--- src/rtl/mem_arbiter_if.sv ---
// Request/done handshake of the fetch and memory stages plus the shared memory port.
// The arbiter connects through the slave modport; the pipeline and memory side use master.
interface mem_arbiter_if #(
  parameter int AW = 16,
  parameter int DW = 16
);
  logic          IReq;
  logic [AW-1:0] IAddr;
  logic          IFlush;
  logic          DRd;
  logic          DWr;
  logic [AW-1:0] DAddr;
  logic [DW-1:0] DWrData;
  logic          IDone;
  logic [DW-1:0] IData;
  logic          DDone;
  logic [DW-1:0] DData;
  logic          IStall;
  logic          DStall;
  logic          MemEn;
  logic          MemWr;
  logic [AW-1:0] MemAddr;
  logic [DW-1:0] MemWrData;
  logic          MemDone;
  logic [DW-1:0] MemRdData;
  logic          Err;

  modport slave (
    input  IReq, IAddr, IFlush, DRd, DWr, DAddr, DWrData, MemDone, MemRdData,
    output IDone, IData, DDone, DData, IStall, DStall,
    output MemEn, MemWr, MemAddr, MemWrData, Err
  );

  modport master (
    output IReq, IAddr, IFlush, DRd, DWr, DAddr, DWrData, MemDone, MemRdData,
    input  IDone, IData, DDone, DData, IStall, DStall,
    input  MemEn, MemWr, MemAddr, MemWrData, Err
  );
endinterface

--- src/rtl/mem_arbiter.sv ---
// Shares one multi-cycle memory between fetch (I) and memory stage (D), D first,
// with fetch cancellation on flush and a sticky watchdog on memory responses.
module mem_arbiter #(
  parameter int AW      = 16,
  parameter int DW      = 16,
  parameter int TIMEOUT = 31
) (
  input  logic          clk,
  input  logic          rst,
  mem_arbiter_if.slave  bus
);

  localparam int TW = $clog2(TIMEOUT + 1);

  typedef enum logic [1:0] {IDLE, DBUSY, IBUSY} ArbState;

  ArbState       state;
  ArbState       stateNext;
  logic          memEn;
  logic          memWr;
  logic [AW-1:0] memAddr;
  logic [DW-1:0] memWrData;
  logic          dropFlag;
  logic [TW-1:0] timer;
  logic          err;
  logic          dReq;
  logic          grantD;
  logic          grantI;
  logic          leaveBusy;
  logic          timeoutHit;

  // State register; a reset mid-access simply abandons the transfer.
  always_ff @(posedge clk or negedge rst) begin
    if (!rst) begin
      state <= IDLE;
    end else begin
      state <= stateNext;
    end
  end

  // Grant decisions in IDLE and exit conditions (completion or watchdog) while busy.
  always_comb begin
    stateNext  = state;
    dReq       = bus.DRd | bus.DWr;
    grantD     = 1'b0;
    grantI     = 1'b0;
    leaveBusy  = 1'b0;
    timeoutHit = 1'b0;
    unique case (state)
      IDLE: begin
        if (dReq) begin
          grantD    = 1'b1;
          stateNext = DBUSY;
        end else if (bus.IReq && !bus.IFlush) begin
          grantI    = 1'b1;
          stateNext = IBUSY;
        end
      end
      DBUSY, IBUSY: begin
        if (bus.MemDone) begin
          leaveBusy = 1'b1;
          stateNext = IDLE;
        end else if (timer == TW'(TIMEOUT)) begin
          leaveBusy  = 1'b1;
          timeoutHit = 1'b1;
          stateNext  = IDLE;
        end
      end
      default: stateNext = IDLE;
    endcase
  end

  // Memory command registers, watchdog timer, flush drop flag and sticky error.
  always_ff @(posedge clk or negedge rst) begin
    if (!rst) begin
      memEn     <= 1'b0;
      memWr     <= 1'b0;
      memAddr   <= '0;
      memWrData <= '0;
      dropFlag  <= 1'b0;
      timer     <= '0;
      err       <= 1'b0;
    end else begin
      memEn <= grantD | grantI;
      if (grantD) begin
        memWr     <= bus.DWr;
        memAddr   <= bus.DAddr;
        memWrData <= bus.DWrData;
      end else if (grantI) begin
        memWr   <= 1'b0;
        memAddr <= bus.IAddr;
      end
      if (grantD || grantI) begin
        timer <= '0;
      end else if (state != IDLE) begin
        timer <= timer + 1'b1;
      end
      if (timeoutHit) begin
        err <= 1'b1;
      end
      if (leaveBusy) begin
        dropFlag <= 1'b0;
      end else if (state == IBUSY && bus.IFlush) begin
        dropFlag <= 1'b1;
      end
    end
  end

  // A flushed fetch still completes at the memory, but its result never reaches the pipeline.
  assign bus.DDone     = (state == DBUSY) && bus.MemDone;
  assign bus.IDone     = (state == IBUSY) && bus.MemDone && !dropFlag && !bus.IFlush;
  assign bus.DData     = bus.DDone ? bus.MemRdData : '0;
  assign bus.IData     = bus.IDone ? bus.MemRdData : '0;
  assign bus.IStall    = bus.IReq & ~bus.IDone & ~bus.IFlush;
  assign bus.DStall    = (bus.DRd | bus.DWr) & ~bus.DDone;
  assign bus.MemEn     = memEn;
  assign bus.MemWr     = memWr;
  assign bus.MemAddr   = memAddr;
  assign bus.MemWrData = memWrData;
  assign bus.Err       = err;

endmodule
--- src/flat_wrapper.sv ---
// flat-port wrapper written by rule: the top's interface ports become plain ports
module mem_arbiter_flat 
#(
  parameter int AW      = 16,
  parameter int DW      = 16,
  parameter int TIMEOUT = 31
)
  (clk, rst, bus_IReq, bus_IAddr, bus_IFlush, bus_DRd, bus_DWr, bus_DAddr, bus_DWrData, bus_MemDone, bus_MemRdData, bus_IDone, bus_IData, bus_DDone, bus_DData, bus_IStall, bus_DStall, bus_MemEn, bus_MemWr, bus_MemAddr, bus_MemWrData, bus_Err);
  mem_arbiter_if #(.AW(AW), .DW(DW)) bus_i ();
  input  logic clk;
  input  logic rst;
  input wire logic [$bits(bus_i.IReq)-1:0] bus_IReq;
  input wire logic [$bits(bus_i.IAddr)-1:0] bus_IAddr;
  input wire logic [$bits(bus_i.IFlush)-1:0] bus_IFlush;
  input wire logic [$bits(bus_i.DRd)-1:0] bus_DRd;
  input wire logic [$bits(bus_i.DWr)-1:0] bus_DWr;
  input wire logic [$bits(bus_i.DAddr)-1:0] bus_DAddr;
  input wire logic [$bits(bus_i.DWrData)-1:0] bus_DWrData;
  input wire logic [$bits(bus_i.MemDone)-1:0] bus_MemDone;
  input wire logic [$bits(bus_i.MemRdData)-1:0] bus_MemRdData;
  output wire logic [$bits(bus_i.IDone)-1:0] bus_IDone;
  output wire logic [$bits(bus_i.IData)-1:0] bus_IData;
  output wire logic [$bits(bus_i.DDone)-1:0] bus_DDone;
  output wire logic [$bits(bus_i.DData)-1:0] bus_DData;
  output wire logic [$bits(bus_i.IStall)-1:0] bus_IStall;
  output wire logic [$bits(bus_i.DStall)-1:0] bus_DStall;
  output wire logic [$bits(bus_i.MemEn)-1:0] bus_MemEn;
  output wire logic [$bits(bus_i.MemWr)-1:0] bus_MemWr;
  output wire logic [$bits(bus_i.MemAddr)-1:0] bus_MemAddr;
  output wire logic [$bits(bus_i.MemWrData)-1:0] bus_MemWrData;
  output wire logic [$bits(bus_i.Err)-1:0] bus_Err;
  assign bus_i.IReq = bus_IReq;
  assign bus_i.IAddr = bus_IAddr;
  assign bus_i.IFlush = bus_IFlush;
  assign bus_i.DRd = bus_DRd;
  assign bus_i.DWr = bus_DWr;
  assign bus_i.DAddr = bus_DAddr;
  assign bus_i.DWrData = bus_DWrData;
  assign bus_i.MemDone = bus_MemDone;
  assign bus_i.MemRdData = bus_MemRdData;
  assign bus_IDone = bus_i.IDone;
  assign bus_IData = bus_i.IData;
  assign bus_DDone = bus_i.DDone;
  assign bus_DData = bus_i.DData;
  assign bus_IStall = bus_i.IStall;
  assign bus_DStall = bus_i.DStall;
  assign bus_MemEn = bus_i.MemEn;
  assign bus_MemWr = bus_i.MemWr;
  assign bus_MemAddr = bus_i.MemAddr;
  assign bus_MemWrData = bus_i.MemWrData;
  assign bus_Err = bus_i.Err;
  mem_arbiter #(.AW(AW), .DW(DW), .TIMEOUT(TIMEOUT)) u_core (.clk(clk), .rst(rst), .bus(bus_i));
endmodule
--- config.mk ---
export PLATFORM = asap7
export DESIGN_NAME = mem_arbiter_flat
export DESIGN_NICKNAME = d
export VERILOG_FILES = /design/src/rtl/mem_arbiter_if.sv /design/src/rtl/mem_arbiter.sv /design/src/flat_wrapper.sv
export SDC_FILE = /design/constraint.sdc
export NUM_CORES = 1
export LEC_CHECK = 0
export ABC_AREA = 1
export BUFFER_PORTS_ARGS = -buffer_cell BUFx2_ASAP7_75t_R
export CORE_MARGIN = 1
export CORE_UTILIZATION = 25
export CORNER = TC
export CTS_CLUSTER_SIZE = 25
export DETAILED_ROUTE_END_ITERATION = 16
export GPL_TIMING_DRIVEN = 0
export SYNTH_ARGS = -nofsm -noshare
export SYNTH_HDL_FRONTEND = slang
export SYNTH_SLANG_ARGS = --single-unit
--- constraint.sdc ---
# times in ps, capacitances in fF
create_clock -name clk -period 265 [get_ports clk]
set_clock_uncertainty 5 [all_clocks]
set_input_delay 66.25 -clock clk [delete_from_list [all_inputs] [get_ports clk]]
set_output_delay 66.25 -clock clk [all_outputs]
set_load 5 [all_outputs]
==> out/metrics.cfg, run 1 <==
[worst_setup_path]
path_cells = INVx2, NAND2x1, OR3x1, NOR2x2, BUFx6f, AND2x2, BUFx6f
crit_path_frequent_cell = BUFx6f
worstPathMaxFanout = 7
start_kind = flip-flop
arrival_ps = 269
r2r_cells = 8
worstSetupEndpointType = output pin
cp_slowest_cell = DFFASRHQNx1
crit_start = u_core.state[1]$_DFFE_PN0P_
path_class = reg -> out
crit_family = simple AND/OR/NAND/NOR gates
crit_cells = 7
path_buf_inv = 3
r2r-end = u_core.bus.MemWrData[0]$_DFFE_PN0P_
critPathRequiredTime_ps = 194
rrSetupSlack_ps = 9
critPathMaxStageDelay_ps = 68
r2r-start = u_core.state[1]$_DFFE_PN0P_

[place]
dp_hpwl_um = 804
dp_cells = 575
dpl_cell_area_um2 = 55.2
globalplace.congestion = 0.561
port_buffers = 141

[logic_synthesis]
syn_area_um2 = 39.3
yosysWarnings = 1
netlist.area_leader.share_pct = 41.5
synth_cell_type_count = 26
ys_ff_latch = 43
yosysTopAreaCell = DFFASRHQNx1
synth_area_per_cell_um2 = 0.131
ys_top_cells_by_area = DFFASRHQNx1, OAI21x1, NOR2x1
syn_inst = 300
ys_seq_area_share_pct = 41.5

[routing]
via_per_inst = 5.37
m2Wirelength_um = 383
wl_um = 1030
drc = 0
first_pass_iters = 3
vias = 3234
wl_per_cell_um = 1.71
wl_m3_um = 448
drtIter0Drc = 47
ant_nets = 0
top_layer = M5
dr_wl_m4_um = 154

[final_layout]
final_cell_mix = BUFx2, INVx1, BUFx6f
seq_area_um2 = 16.3
multiInputGateArea_um2 = 20.7
drive_above_1_share_pct = 47.8
nets = 582
layout_commonest_cell = BUFx2
diodes = 0
design_area_um2 = 62.0
num-fill-cells = 761
fin_cells = 602
area_delta_synth_final_pct = 57.8

[flow_run]
cap_violations = 0

[min_path]
hp-class = in -> reg
hold_end = u_core.bus.MemWrData[15]$_DFFE_PN0P_
hold_start = bus_DWrData[15]
hold_path_depth = 2

[floorplan]
start_util_pct = 25.4
core_area_um2 = 155
rows = 46
io_pins = 142
die_w_um = 14.5
dieHeight_um = 14.5
die_area_um2 = 211

[clocking]
h-tree-depth = 2
clk_latency_ps = 57
root_buffer = BUFx4
cts_tree = built
clk_pin_slew_worst_paths_ps = 25
cts_hold_buf = 0
numCtsBuffers = 5
cts.sinks = 43
clock_path_buffers = 2

[power]
seqPwrFrac_pct = 25.8
switching_share_pct = 46.1
cellInternalPower_mw = 0.744
switchingPower_mw = 0.637
p_per_area_mw_per_mm2 = 22300
leakagePower_nw = 57.1
vdd_ir_drop_max_mv = 4.02
power.share.clock_pct = 7.0
pwr-share-comb_pct = 67.2

[timing]
finalWorstSetupSlack_ps = -75.4
hold_ws_ps = 21.5
rsz0062_at_grt = yes
setup_tns_ps = -2421
fin_crit_sh_pct = 128
slew_headroom_pct = 37.4
setup-violations-final = 36
tightest_slew_ps = 200
post-route-min-period_ps = 340
hold_violations = 0
fmax_mhz = 2940
drv_slew = 0

[global_routing]
grt_pass1_wl_um = 1630
overflow = 0
grt_max_degree = 44
grt_pass1_vias = 3257
grt_usage_pct = 6.06

[outcome]
violations = setup timing
status = finished with violations

## power groups by stage
stage	clock network [mW]	registers, mW	logic (mW)
2_1_floorplan	0	0.355	0.628
3_3_place_gp	0	0.360	0.797
3_5_place_dp	0	0.361	0.803
4_1_cts	0.101	0.356	0.879
5_1_grt	0.105	0.362	0.972
6_report	0.0967	0.356	0.929
## synthesized netlist by cell type
| master | instances |
|---|---|
| OA21x2 | 3 |
| AND2x2 | 34 |
| NAND2x1 | 16 |
| BUFx12f | 1 |
| AO21x1 | 33 |
| NAND2x2 | 9 |
| AND2x4 | 1 |
| NOR2x2 | 4 |
| XOR2x2 | 2 |
| XNOR2x2 | 1 |
| INVx3 | 1 |
| AND3x1 | 1 |
| BUFx6f | 2 |
| INVx1 | 47 |
| OR3x1 | 2 |
| OAI22x1 | 2 |
| INVx2 | 1 |
| AOI21x1 | 5 |
| BUFx2 | 8 |
| BUFx4f | 1 |
| DFFASRHQNx1 | 43 |
| TIEHIx1 | 1 |
| NAND3x1 | 1 |
| BUFx3 | 4 |
| OAI21x1 | 36 |
| NOR2x1 | 41 |
## metal layers
| layer | track usage, % | up-vias |
|---|---|---|
| M1 | - | 1295 |
| M2 | 12.6 | 1680 |
| M3 | 11.3 | 214 |
| M4 | 3.96 | 45 |
| M5 | 1.94 | 0 |
| M6 | 0 | 0 |
| M7 | 0 | - |
## sequential cells by signal, summed over array words and instances, names as in the netlist
register              count
u_core.bus.Err            1
u_core.bus.MemAddr       16
u_core.bus.MemEn          1
u_core.bus.MemWr          1
u_core.bus.MemWrData     16
u_core.dropFlag           1
u_core.state              2
u_core.timer              5
## area by class of cell
type                    instances  area share, %
well taps                      92           4.32
multi-input cells             191           33.4
repair buffers                163           25.0
clock buffers                   6          0.940
tie cells                      43           3.03
plain buffers                  15           3.41
inverters                      49           3.55
flip-flops and latches         43           26.3
## logic make-up (layout without fill, tap and decap cells)
logic type,Yosys count,after routing,synth area share (%)
simple gates,109,109,26.5
xor+xnor,3,3,1.22
other cells,1,43,0.111
compound gates,79,79,21.0
buf+inv,65,233,9.64
flops,43,43,41.5
## worst max-delay path by stage
| stage | end | slack (ps) |
|---|---|---|
| after floorplan | bus_IData[10] | -18 |
| after global placement | bus_IData[9] | -42 |
| after detailed placement | bus_IData[13] | -46 |
| after CTS | bus_IData[1] | -83 |
| after global routing | bus_IData[5] | -89 |
| final | bus_IData[5] | -75 |
## per-stage QoR
step / setup slack, ps / util [%] / power, mW
floorplan: -17.7 / - / 0.983
global placement: -41.8 / 35.6 / 1.16
detailed placement: -46.4 / 35.6 / 1.16
CTS: -83.2 / 39.0 / 1.34
global route: -89.1 / 40.0 / 1.44
finish: -75.4 / 40.0 / 1.38
## repair_timing
action | in CTS | in global routing
endpoints found under the setup margin | 36 | 60
hold endpoints to repair | 0 | 0
setup buffers | 5 | 15
pin swaps | 5 | 7
gates cloned | 2 | 0
resized for setup | 132 | 5
No activity file was read; power rests on OpenSTA's default activity.
==> inputs of run 2 (changes only) <==
- SETUP_SLACK_MARGIN: default -> 40.0
==> out/metrics.cfg, run 2 (same netlist as run 1, synthesis figures left out) <==
[outcome]
status = finished with violations
violations = setup timing

[floorplan]
core_area_um2 = 155  ; unchanged
rows = 46  ; unchanged
dieHeight_um = 14.5  ; unchanged
io_pins = 142  ; unchanged
die_area_um2 = 211  ; unchanged
start_util_pct = 25.4  ; unchanged
die_w_um = 14.5  ; unchanged

[global_routing]
grt_usage_pct = 6.31  ; +0.25 points
grt_pass1_wl_um = 1690  ; +3.7%
overflow = 0  ; unchanged
grt_pass1_vias = 3442  ; +5.7%
grt_max_degree = 44  ; unchanged

[final_layout]
drive_above_1_share_pct = 55.1  ; +7.3 points
final_util_pct = 44.6  ; +4.6 points
design_area_um2 = 69.1  ; +11%
final_cell_mix = BUFx3, BUFx2, BUFx6f
area_delta_synth_final_pct = 75.9
diodes = 0  ; unchanged
layout_commonest_cell = BUFx3
nets = 629  ; +8.1%

[min_path]
hp-class = in -> reg

[place]
dp_hpwl_um = 784  ; -2.5%
globalplace.congestion = 0.560  ; -0.11%
dpl_cell_area_um2 = 56.0  ; +1.5%
port_buffers = 141  ; unchanged

[timing]
setup-violations-final = 36  ; unchanged
post-route-min-period_ps = 346  ; +5.33 ps
hold_violations = 0  ; unchanged
finalWorstSetupSlack_ps = -80.7  ; -5.33 ps
fin_crit_sh_pct = 130  ; +2.0 points
tightest_slew_ps = 201  ; +0.989 ps
fmax_mhz = 2890  ; -1.5%
drv_slew = 0  ; unchanged
slew_headroom_pct = 37.1  ; -0.31 points
rsz0062_at_grt = yes
hold_ws_ps = 20.2  ; -1.31 ps

[routing]
wl_per_cell_um = 1.68  ; -2.0%
drtIter0Drc = 30  ; -36%
drc = 0  ; unchanged
wl_m3_um = 511  ; +14%
ant_nets = 0  ; unchanged
top_layer = M5
first_pass_iters = 4  ; +1
m2Wirelength_um = 402  ; +5.0%
wl_um = 1090  ; +6.0%
vias = 3503  ; +8.3%
via_per_inst = 5.38  ; +0.16%
dr_wl_m4_um = 135  ; -12%

[clocking]
clock_path_buffers = 2  ; unchanged
root_buffer = BUFx4
cts_tree = built
clk_latency_ps = 57  ; about the same
numCtsBuffers = 5  ; unchanged
cts.sinks = 43  ; unchanged
h-tree-depth = 2  ; unchanged
cts_hold_buf = 0  ; unchanged
clk_pin_slew_worst_paths_ps = 26  ; about the same

[worst_setup_path]
path_cells = BUFx3, INVx2, NAND2x1, OR3x1, NOR2x2, BUFx6f, AND2x2, BUFx6f
path_buf_inv = 4  ; +1
critPathMaxStageDelay_ps = 58  ; -10 ps
worstSetupEndpointType = output pin
crit_family = simple AND/OR/NAND/NOR gates
cp_slowest_cell = DFFASRHQNx1
critPathRequiredTime_ps = 194  ; about the same
crit_path_frequent_cell = BUFx6f
path_class = reg -> out
worstPathMaxFanout = 7  ; unchanged
start_kind = flip-flop
arrival_ps = 274  ; +5 ps

[power]
p_per_area_mw_per_mm2 = 24400  ; +9.5%
leakagePower_nw = 68.2  ; +19%
vdd_ir_drop_max_mv = 4.54  ; +13%

[flow_run]
cap_violations = 0  ; unchanged

## run 2: changes by cell type in the layout (fill, tap and decap cells not counted), sizes merged
cell,before,now
BUF,184,233
## run 2: worst paths after layout
kind                                        startpoint                             endpoint  slack [ps]  cells past startpoint
setup / recovery           u_core.state[1]$_DFFE_PN0P_                         bus_IData[0]         -81                      8
hold / removal                          bus_DWrData[3]  u_core.bus.MemWrData[3]$_DFFE_PN0P_          20                      2
max in group asynchronous                          rst          u_core.state[1]$_DFFE_PN0P_         175                      1
hold reg to reg            u_core.timer[3]$_DFFE_PN0P_          u_core.timer[3]$_DFFE_PN0P_          56                      1
min in group asynchronous                          rst  u_core.bus.MemWrData[4]$_DFFE_PN0P_          38                      1
setup reg to reg           u_core.state[1]$_DFFE_PN0P_  u_core.bus.MemWrData[2]$_DFFE_PN0P_          22                      8
## run 2: layout make-up
class,count,area [um2]
Clock buffer,8,0.860
Inverter,49,2.41
Multi-Input combinational cell,191,21.0
Buffer,16,2.43
Sequential cell,43,16.3
Timing Repair Buffer,209,21.6
Tie cell,43,1.88
Tap cell,92,2.68
Fill cell,736,85.8
## run 2: power breakdown
part           internal [mW]  total (mW)  switching [mW]  leakage, nW
Sequential             0.306       0.355          0.0494         7.19
Combinational          0.617        1.21           0.592         59.9
Clock                 0.0574       0.121          0.0635         1.04
## run 2: layer usage
layer	vias to the layer above	GRT usage (%)
M5	0	2.13
M1	1391	-
M3	208	12.5
M7	-	0
M2	1849	12.7
M4	55	3.53
M6	0	0
## run 2: worst register-to-register path: stages, from the launching register on
cell and delay (ps):
DFFASRHQNx1 58, BUFx3 24, BUFx3 24, NAND2x2 20
NOR2x2 23, BUFx6f 27, BUFx6f 20, NOR2x1 10
AO21x1 16
## run 2: repair_timing
item	4_1_cts	5_1_grt
endpoints found under the setup margin	96	111
gates resized for setup	209	9
pin swaps	10	2
gates cloned	4	1
setup buffers	41	22
## run 2: through the flow
stage,TNS (ps),std cells,power (mW),worst slack (ps)
finish,-2489,651,1.69,-80.7
global placement,-781,575,1.17,-41.2
detailed placement,-837,575,1.18,-43.5
CTS,-2509,628,1.61,-82.6
global route,-2926,651,1.75,-94.5
floorplan,-157,342,1.00,-17.5
==> inputs of run 3 (changes only) <==
- PLACE_DENSITY: default -> 0.52
==> out/metrics.cfg, run 3 (same netlist as run 1, synthesis figures left out) <==
[clocking]
root_buffer = BUFx4
clock_path_buffers = 2  ; unchanged
clk_latency_ps = 56  ; about the same
cts_hold_buf = 0  ; unchanged
cts_tree = built
h-tree-depth = 2  ; unchanged
clk_pin_slew_worst_paths_ps = 25  ; about the same
numCtsBuffers = 5  ; unchanged
cts.sinks = 43  ; unchanged

[routing]
dr_wl_m4_um = 150  ; +11%
first_pass_iters = 2  ; -2
drtIter0Drc = 24  ; -20%
drc = 0  ; unchanged
vias = 3480  ; -0.66%
via_per_inst = 5.28  ; -1.9%
ant_nets = 0  ; unchanged
m2Wirelength_um = 399  ; -0.75%
wl_um = 1120  ; +2.7%
wl_m3_um = 516  ; +0.98%
wl_per_cell_um = 1.70  ; +1.4%

[worst_setup_path]
crit_path_frequent_cell = BUFx6f
start_kind = flip-flop
path_cells = BUFx3, INVx2, NAND2x1, OR3x1, NOR2x2, BUFx6f, AND2x2, BUFx6f
worstSetupEndpointType = output pin
cp_slowest_cell = DFFASRHQNx1
critPathRequiredTime_ps = 194  ; about the same
critPathMaxStageDelay_ps = 58  ; about the same
worstPathMaxFanout = 7  ; unchanged
r2r-start = u_core.state[1]$_DFFE_PN0P_
rrSetupSlack_ps = 7  ; -15 ps
arrival_ps = 274  ; about the same
r2r-end = u_core.bus.MemWrData[7]$_DFFE_PN0P_
path_class = reg -> out
r2r_cells = 9  ; +1

[min_path]
hold_end = u_core.bus.MemWrData[11]$_DFFE_PN0P_
hold_start = bus_DWrData[11]
hold_path_depth = 2  ; unchanged
hp-class = in -> reg

[timing]
fin_crit_sh_pct = 130  ; about the same
finalWorstSetupSlack_ps = -80.6  ; +0.0784 ps
hold_violations = 0  ; unchanged
rsz0062_at_grt = yes
tightest_slew_ps = 202  ; +1.13 ps
slew_headroom_pct = 36.7  ; -0.35 points
post-route-min-period_ps = 346  ; -0.0784 ps
setup_tns_ps = -2570  ; -81.7 ps
hold_ws_ps = 21.0  ; +0.835 ps
setup-violations-final = 36  ; unchanged
drv_slew = 0  ; unchanged
fmax_mhz = 2890  ; about the same

[final_layout]
design_area_um2 = 72.2  ; +4.4%
area_delta_synth_final_pct = 83.6
layout_commonest_cell = BUFx3
final_util_pct = 46.6  ; +2.0 points
drive_above_1_share_pct = 61.0  ; +5.9 points
seq_area_um2 = 16.3  ; unchanged
num-fill-cells = 789  ; +7.2%
nets = 637  ; +1.3%
diodes = 0  ; unchanged
final_cell_mix = BUFx3, BUFx2, BUFx6f
multiInputGateArea_um2 = 22.6  ; +7.5%

[power]
p_per_area_mw_per_mm2 = 24800  ; +1.9%
leakagePower_nw = 71.9  ; +5.5%
vdd_ir_drop_max_mv = 5.19  ; +14%

[floorplan]
dieHeight_um = 14.5  ; unchanged
die_area_um2 = 211  ; unchanged
start_util_pct = 25.4  ; unchanged
rows = 46  ; unchanged
core_area_um2 = 155  ; unchanged
die_w_um = 14.5  ; unchanged
io_pins = 142  ; unchanged

[place]
globalplace.congestion = 0.538  ; -4.0%
dp_hpwl_um = 810  ; +3.3%
port_buffers = 141  ; unchanged
dpl_cell_area_um2 = 56.0  ; unchanged

[outcome]
violations = setup timing
status = finished with violations

[global_routing]
grt_pass1_wl_um = 1770  ; +4.8%
grt_max_degree = 44  ; unchanged
grt_usage_pct = 6.55  ; +0.24 points
grt_pass1_vias = 3547  ; +3.1%
overflow = 0  ; unchanged

[flow_run]
cap_violations = 0  ; unchanged

run 3: cell count changes in the layout (fill, tap and decap cells not counted), moves of 3 or more:
cell,before,now
NAND2x1,15,7
NAND2x2,10,18
NOR2x1,37,18
BUFx6f,65,72
NOR2x2,8,27
INVx1,33,30
INVx2,14,18
run 3: through the flow:
step                      setup slack (ps)  std cells  total power, mW
after global placement               -44.5        575             1.18
after CTS                            -82.4        630             1.68
final                                -80.6        659             1.79
after detailed placement             -46.1        575             1.18
after global routing                 -90.8        659             1.86
after floorplan                      -17.5        342             1.00
run 3: per-layer routing:
| metal | GRT usage [%] | part of all wire, % |
|---|---|---|
| M7 | 0 | 0 |
| M6 | 0 | 0 |
| M5 | 2.29 | 5.2 |
| M4 | 4.15 | 13 |
| M2 | 13.1 | 36 |
| M3 | 12.6 | 46 |
run 3: area by class of cell:
| cell class | count | share of cell area, % |
|---|---|---|
| Buffer | 16 | 3.50 |
| Clock buffer | 8 | 1.19 |
| Inverter | 49 | 3.37 |
| Multi-Input combinational cell | 191 | 31.3 |
| Sequential cell | 43 | 22.6 |
| Tap cell | 92 | 3.72 |
| Tie cell | 43 | 2.61 |
| Timing Repair Buffer | 217 | 31.8 |
run 3: repair_timing:
action | in CTS | in global routing
gates cloned | 6 | 0
setup buffers | 41 | 29
hold endpoints to repair | 0 | 0
pin swaps | 13 | 10
endpoints found under the setup margin | 96 | 114
gates resized for setup | 251 | 15
run 3: worst max-delay path by stage:
| stage | slack (ps) | end | start |
|---|---|---|---|
| after global routing | -91 | bus_IData[4] | u_core.state[1]$_DFFE_PN0P_ |
| after CTS | -82 | bus_IData[15] | u_core.state[1]$_DFFE_PN0P_ |
| after detailed placement | -46 | bus_IData[9] | u_core.state[1]$_DFFE_PN0P_ |
| final | -81 | bus_IData[4] | u_core.state[1]$_DFFE_PN0P_ |
| after floorplan | -17 | bus_IData[10] | u_core.state[1]$_DFFE_PN0P_ |
| after global placement | -44 | bus_IData[9] | u_core.state[1]$_DFFE_PN0P_ |
run 3: critical path: cells and delay by family (launching register included):
| family | cells | cell delay, ps |
|---|---|---|
| and+or+nand+nor | 4 | 87 |
| buffers and inverters | 4 | 71 |
| DFF | 1 | 58 |
run 3: power by group:
| group | internal [mW] | leakage [nW] | total [mW] | switching [mW] |
|---|---|---|---|---|
| Sequential | 0.306 | 7.19 | 0.359 | 0.0531 |
| Combinational | 0.681 | 63.7 | 1.31 | 0.632 |
| Clock | 0.0574 | 1.04 | 0.120 | 0.0624 |
| Total | 1.04 | 71.9 | 1.79 | 0.748 |
